<file path="src/rtl/acc_seq_pkg.sv">
// Shared types and constants for the accumulator sequencer.
package acc_seq_pkg;

    localparam int W_DEF = 4;

    typedef enum logic [1:0] {
        OP_CLR = 2'd0,
        OP_MUL = 2'd1,
        OP_MAC = 2'd2,
        OP_INC = 2'd3
    } op_t;

    typedef enum logic [1:0] {
        IDLE  = 2'd0,
        CLEAR = 2'd1,
        RUN   = 2'd2,
        RESP  = 2'd3
    } state_t;

endpackage

</file>
<file path="src/rtl/acc_seq_cnt.sv">
// Loadable W-bit down-counter used as the iteration timer of the sequencer.
module acc_seq_cnt #(
    parameter int W = 4
) (
    input  logic         clk,
    input  logic         rst,
    input  logic         load,
    input  logic         dec,
    input  logic [W-1:0] d,
    output logic [W-1:0] q,
    output logic         is_one
);

    always_ff @(posedge clk) begin
        if (rst) begin
            q <= '0;
        end else if (load) begin
            q <= d;
        end else if (dec && (q != '0)) begin
            q <= q - W'(1);
        end
    end

    assign is_one = (q == W'(1));

endmodule

</file>
<file path="src/rtl/acc_sequencer.sv">
// Command-driven sequencer for the accumulator datapath: clear, repeated add and
// repeated increment, returning the final value and a sticky carry-out flag.
//
// state | meaning
// IDLE  | waiting for a command, cmd_ready high
// CLEAR | one cycle adding the negated accumulator value so it becomes zero
// RUN   | one add (s1) or increment (s2) step per cycle until the counter hits 1
// RESP  | result presented until rsp_ready
module acc_sequencer
    import acc_seq_pkg::*;
#(
    parameter int W = W_DEF
) (
    input  logic         clk,
    input  logic         rst,
    input  logic         cmd_valid,
    output logic         cmd_ready,
    input  logic [1:0]   cmd_op,
    input  logic [W-1:0] cmd_a,
    input  logic [W-1:0] cmd_b,
    output logic         rsp_valid,
    input  logic         rsp_ready,
    output logic [W-1:0] rsp_data,
    output logic         rsp_ovf,
    output logic         acc_s1,
    output logic         acc_s2,
    output logic [W-1:0] acc_r2,
    input  logic [W-1:0] acc_r1
);

    state_t       state, state_d;
    op_t          op_q;
    logic [W-1:0] a_q;
    logic [W-1:0] b_q;
    logic         ovf_q;

    logic         accept;
    logic         cnt_dec;
    logic [W-1:0] cnt_q;
    logic         cnt_is_one;
    logic         run_carry;
    logic [W:0]   add_sum;

    assign accept  = cmd_valid && (state == IDLE);
    assign add_sum = {1'b0, acc_r1} + {1'b0, a_q};

    acc_seq_cnt #(.W(W)) u_cnt (
        .clk    (clk),
        .rst    (rst),
        .load   (accept),
        .dec    (cnt_dec),
        .d      (cmd_b),
        .q      (cnt_q),
        .is_one (cnt_is_one)
    );

    always_ff @(posedge clk) begin
        if (rst) begin
            state <= IDLE;
            op_q  <= OP_CLR;
            a_q   <= '0;
            b_q   <= '0;
            ovf_q <= 1'b0;
        end else begin
            state <= state_d;
            if (accept) begin
                op_q  <= op_t'(cmd_op);
                a_q   <= cmd_a;
                b_q   <= cmd_b;
                ovf_q <= 1'b0;
            end else if ((state == RUN) && run_carry) begin
                ovf_q <= 1'b1;
            end
        end
    end

    always_comb begin
        state_d   = state;
        cmd_ready = 1'b0;
        rsp_valid = 1'b0;
        rsp_data  = '0;
        rsp_ovf   = 1'b0;
        acc_s1    = 1'b0;
        acc_s2    = 1'b0;
        acc_r2    = '0;
        cnt_dec   = 1'b0;
        run_carry = 1'b0;
        case (state)
            IDLE: begin
                cmd_ready = 1'b1;
                if (cmd_valid) begin
                    if ((op_t'(cmd_op) == OP_CLR) || (op_t'(cmd_op) == OP_MUL)) begin
                        state_d = CLEAR;
                    end else begin
                        state_d = (cmd_b != '0) ? RUN : RESP;
                    end
                end
            end
            CLEAR: begin
                // Carry out of the negation step is deliberately not recorded.
                acc_s1  = 1'b1;
                acc_r2  = ~acc_r1 + W'(1);
                state_d = ((op_q == OP_MUL) && (b_q != '0)) ? RUN : RESP;
            end
            RUN: begin
                cnt_dec = 1'b1;
                if (op_q == OP_INC) begin
                    acc_s2    = 1'b1;
                    run_carry = &acc_r1;
                end else begin
                    acc_s1    = 1'b1;
                    acc_r2    = a_q;
                    run_carry = add_sum[W];
                end
                if (cnt_is_one) begin
                    state_d = RESP;
                end
            end
            RESP: begin
                rsp_valid = 1'b1;
                rsp_data  = acc_r1;
                rsp_ovf   = ovf_q;
                if (rsp_ready) begin
                    state_d = IDLE;
                end
            end
            default: state_d = IDLE;
        endcase
    end

endmodule

</file>
<file path="config.mk">
export PLATFORM = asap7
export DESIGN_NAME = acc_sequencer
export DESIGN_NICKNAME = d
export VERILOG_FILES = /design/src/rtl/acc_seq_pkg.sv /design/src/rtl/acc_seq_cnt.sv /design/src/rtl/acc_sequencer.sv
export SDC_FILE = /design/constraint.sdc
export NUM_CORES = 1
export LEC_CHECK = 0
export BUFFER_PORTS_ARGS = -buffer_cell BUFx2_ASAP7_75t_R
export CORE_MARGIN = 0.75
export CORE_UTILIZATION = 40
export CORNER = TC
export CTS_CLUSTER_SIZE = 28
export DETAILED_ROUTE_END_ITERATION = 16
export GPL_TIMING_DRIVEN = 0
export PLACE_DENSITY = 0.62
export SLEW_MARGIN = 15
export SYNTH_ARGS = -nofsm -noshare
export SYNTH_HDL_FRONTEND = slang
export SYNTH_HIERARCHICAL = 1
export SYNTH_MINIMUM_KEEP_SIZE = 0
export SYNTH_SLANG_ARGS = --single-unit
</file>
<file path="constraint.sdc">
# times in ps, capacitances in fF
create_clock -name clk -period 640 [get_ports clk]
set_input_delay 64 -clock clk [delete_from_list [all_inputs] [get_ports clk]]
set_output_delay 64 -clock clk [all_outputs]
set_load 1 [all_outputs]
</file>
==> results of run 1 <==
==> layout by cell type (no fill, tap or decap), types with 2 or more instances in the layout <==
cell and instances:
AO32x1 6, AO22x1 2, AND2x2 7, NOR2x1 3
OR2x2 7, NAND2x1 9, AND4x1 2, OA21x2 5
AND4x2 2, OA211x2 13, INVx1 21, OR4x1 2
OR3x1 4, AOI211x1 2, DFFHQNx1 17, BUFx2 36
BUFx6f 2, AO21x1 2, AND3x1 2, OAI21x1 3
==> cell type report <==
cell class | count | area [sq um] | share of cell area [%]
Sequential cell | 17 | 4.96 | 26.0
Timing Repair Buffer | 29 | 2.11 | 11.1
Clock buffer | 4 | 0.292 | 1.53
Buffer | 5 | 0.510 | 2.67
Inverter | 23 | 1.09 | 5.73
Tap cell | 44 | 1.28 | 6.72
Multi-Input combinational cell | 81 | 8.85 | 46.3
==> power by group <==
group	switching, mW	internal (mW)	leakage [nW]
combinational	0.0175	0.0204	11.8
clock	0.00981	0.00639	0.273
sequential	0.00356	0.0376	3.83
==> path summary, 6_finish.rpt <==
| check | to | slack (ps) | depth (start not counted) |
|---|---|---|---|
| worst min register to register | ovf_q | 64 | 1 |
| worst min-delay path | u_cnt/q[3] | 36 | 2 |
| worst max-delay path | acc_r2[1] | 326 | 6 |
| worst max register to register | u_cnt/q[0] | 402 | 7 |
==> state kept, by name (all words and copies together) (netlist names) <==
register and count:
state 2, ovf_q 1, op_q 2, u_cnt/q 4, b_q 4, a_q 4
==> through the flow <==
stage / instance area [sq um] / utilization (%) / cells / total power, mW
floorplan: 15.4 / - / 126 / 0.0723
global placement: 18.8 / 51.4 / 199 / 0.0803
detailed placement: 18.8 / 51.4 / 199 / 0.0806
CTS: 19.1 / 52.2 / 203 / 0.0958
global route: 19.1 / 52.2 / 203 / 0.0996
finish: 19.1 / 52.2 / 203 / 0.0953
==> critical path: cells and delay by family, from the launching register on <==
kind / cells / cell delay (ps)
compound gates: 2 / 62
buf+inv: 3 / 56
simple gates: 1 / 30
flops: 1 / 57
==> layer usage <==
layer / track usage, % / share of wire (%)
M2: 14.8 / 42
M3: 12.8 / 47
M4: 2.49 / 6.2
M5: 2.41 / 4.8
M6: 0 / 0
M7: 0 / 0
==> out/results.ini, run 1 <==
[worst_setup_path]
critical_path.max_stage_delay_ps=57
worstSetupPathType=flop to output port
cp_max_fo=10
r2r_start=state[0]
required_ps=576
cp-end-kind=output port
path_cells=BUFx6f, INVx1, AND2x2, OA21x2, AO32x1, BUFx2
startpoint=state[1]
cp.arrival_ps=250
start_kind=flop
cp_slowest_cell=DFFHQNx1

[global_route]
grt_pass1_wl_um=508
grt_pass1_vias=1224
grt_max_degree=13
track_usage_pct=6.67
gr-total-overflow=0

[pwr]
vdd_drop_max_uv=1080
p_per_area_nw_per_um2=4990
static-leakage-power_nw=15.9

[final_layout]
n_fill_cell=218
antenna_cells=0
drive_above_1_share_pct=49.7
area_growth_pct=23.9
nets=178

[logic_synthesis]
syn_inst=126
syn_avg_cell_area_sq_um=0.122
syn-num-nets=144
yosys_warnings=33
netlist_area_sq_um=15.4

[clock_network]
htree_levels=1
postCtsSetupBuffers=0
cts_resized=0
cts.path.max_buffers=2
cts_tree=built
cts_buffers=3
clock_sinks=17
clock_latency_ps=44
hold_buffers=0
cts_root_buf=BUFx2
clk_pin_slew_ps=30

[routing]
vias_per_cell=5.95
wl_m3_um=136
vias=1208
ant_nets=0
wl_per_cell_um=1.44
drc_errors=0
first_pass_iters=3
wl_m2_um=123
wl_um=292
first_iter_violations=25
m4_length_um=18

[timing]
layout_min_cycle_time_ps=314
finalSetupTns_ps=0
holdWs_ps=36.5
finalHoldViolations=0
relSlewSlack_pct=80.9
worst_pin_slew_ps=61.0
rsz0062_at_grt=false
setup_ws_ps=326
setup_viol=0
fmax_mhz=3180
drv_slew=0
post-route-period-util_pct=49.1
final.setup_skew_ps=3.29

[worst_hold_path]
hp-start=rst
hold_path.class=input pin to flop

[floorplanning]
num_rows=22
core_sq_um=36.6
io_pins=31
die_x_um=7.71
die_area_sq_um=59.4
die_h_um=7.71
initial_utilization_pct=42.1

[placement]
port_buffers=29
post-place-ws_ps=373
gp_congestion=0.483
dp_hpwl_um=236

[flow_run]
maxCapViolations=0

[status]
status=completed

Note: power is estimated with default switching activity, not from simulation.
==> run 2, diff against run 1 <==
- PLACE_DENSITY: 0.62 -> 0.64
- clock period: 640 -> 260 ps (I/O delays scaled with it)
==> run 2 against run 1 <==
Against the previous run: core utilization rose by 1.6 points; design area is 3.1% higher; sequential share of layout area fell by 0.79 points; routed wire length increased by 5.5%; first-iteration DRC count up 48%; non-clock buffer count rose by 7; global-route usage grew 0.15 points; final cell count up 3.4%; critical path type unchanged; largest cell class unchanged; largest power group unchanged.
==> out/results.ini, run 2 (synthesis results as in run 1) <==
[status]
status=completed

[timing]
post-route-period-util_pct=95.6
drv_slew=0  ; unchanged
final.setup_skew_ps=3.48  ; +0.196 ps
finalHoldViolations=0  ; unchanged
setup_viol=0  ; unchanged
finalSetupTns_ps=0  ; unchanged
relSlewSlack_pct=80.7  ; -0.29 points
layout_min_cycle_time_ps=249
fmax_mhz=4020
rsz0062_at_grt=false
worst_pin_slew_ps=61.9  ; +0.924 ps

[floorplanning]
io_pins=31  ; unchanged
die_h_um=7.71  ; unchanged
die_area_sq_um=59.4  ; unchanged
initial_utilization_pct=42.1  ; unchanged
num_rows=22  ; unchanged
core_sq_um=36.6  ; unchanged
die_x_um=7.71  ; unchanged

[final_layout]
top_regs=a_q: 4 flops, b_q: 4 flops, u_cnt/q: 4 flops
area_growth_pct=27.8
final_common_cell=BUFx2
nets=185  ; +3.9%
multi_input_area_sq_um=8.91  ; +0.66%
seq_area_sq_um=4.96  ; unchanged
layout_common_cells=37 x BUFx2, 21 x INVx1, 17 x DFFHQNx1
antenna_cells=0  ; unchanged
n_fill_cell=198  ; -9.2%
drive_above_1_share_pct=51.8  ; +2.1 points
utilization_pct=53.9  ; +1.6 points

[worst_setup_path]
worstSetupPathType=flop to output port
cp-end-kind=output port
r2r_cells=7  ; unchanged
required_ps=234  ; -342 ps
start_kind=flop
cp.arrival_ps=223  ; -28 ps
cp_max_fo=8  ; -2

[routing]
first_pass_iters=4  ; +1
vias_per_cell=6.10  ; +2.4%
first_iter_violations=37  ; +48%
ant_nets=0  ; unchanged
drc_errors=0  ; unchanged
wl_um=308  ; +5.5%
vias=1280  ; +6.0%
wl_per_cell_um=1.47  ; +2.0%

[pwr]
static-leakage-power_nw=16.7  ; +4.9%
vdd_drop_max_uv=2950  ; +170%
p_per_area_nw_per_um2=12200  ; +150%

[clock_network]
clk_pin_slew_ps=29  ; about the same
cts_root_buf=BUFx2
htree_levels=1  ; unchanged
clock_latency_ps=45  ; about the same
cts_buffers=3  ; unchanged
cts.path.max_buffers=2  ; unchanged
clock_sinks=17  ; unchanged
cts_tree=built

[placement]
gp_congestion=0.480  ; -0.46%
port_buffers=29  ; unchanged
dp_hpwl_um=237  ; +0.68%

[global_route]
grt_pass1_wl_um=515  ; +1.4%
track_usage_pct=6.82  ; +0.15 points
gr-total-overflow=0  ; unchanged
grt_pass1_vias=1206  ; -1.5%
grt_max_degree=13  ; unchanged

[flow_run]
maxCapViolations=0  ; unchanged

[worst_hold_path]
hold_path.class=input pin to flop
hold_depth=3  ; +1

run 2: final cells by class:
type	instances	area share, %
flip-flops and latches	17	25.2
multi-input cells	81	45.2
plain buffers	4	1.85
inverters	23	5.55
well taps	44	6.51
repair buffers	37	14.2
clock buffers	4	1.48
run 2: power by group:
group          internal (mW)  switching, mW  total (mW)  leakage [nW]
clock network         0.0157         0.0237      0.0394         0.273
registers             0.0925        0.00884       0.101          3.83
logic                 0.0555         0.0448       0.100          12.6
total                  0.164         0.0773       0.241          16.7
run 2: per-stage QoR:
| stage | hold WS, ps | std cells | worst slack [ps] | power (mW) | cell area (sq um) |
|---|---|---|---|---|---|
| 3_3_place_gp | 51.0 | 199 | 24.3 | 0.198 | 18.8 |
| 4_1_cts | 1.84 | 207 | 2.30 | 0.241 | 19.5 |
| 6_report | 3.16 | 210 | 11.4 | 0.241 | 19.7 |
| 3_5_place_dp | 50.8 | 199 | 22.2 | 0.199 | 18.8 |
| 5_1_grt | 1.41 | 210 | 2.27 | 0.251 | 19.7 |
| 2_1_floorplan | 20.7 | 126 | 36.6 | 0.178 | 15.4 |
run 2: timing repair:
action                                  in CTS  in global routing
hold buffers                                 1                  0
setup buffers                                3                  4
pin swaps                                    4                  1
gates resized for setup                      1                  0
endpoints found under the hold margin        2                  0
endpoints found under the setup margin       5                  6
run 2: per-layer routing:
metal / part of all wire, % / global-route usage (%) / wire length [um]
M3: 45 / 12.5 / 139
M2: 41 / 15.6 / 126
M4: 7.8 / 2.06 / 24
M6: 0 / 0 / 0
M5: 5.8 / 3.08 / 18
M7: 0 / 0 / 0
run 2: worst paths after layout:
| check | from | to | slack (ps) |
|---|---|---|---|
| worst max register to register | state[1] | u_cnt/q[0] | 23 |
| worst min-delay path | cmd_b[3] | u_cnt/q[3] | 3 |
| worst min register to register | ovf_q | ovf_q | 65 |
| worst max-delay path | state[0] | acc_r2[2] | 11 |
run 2: critical path: stages (launching register included):
cell and delay [ps]:
DFFHQNx1 57, BUFx6f 25, AND2x4 20, OA21x2 22, AO32x1 33, BUFx2 20
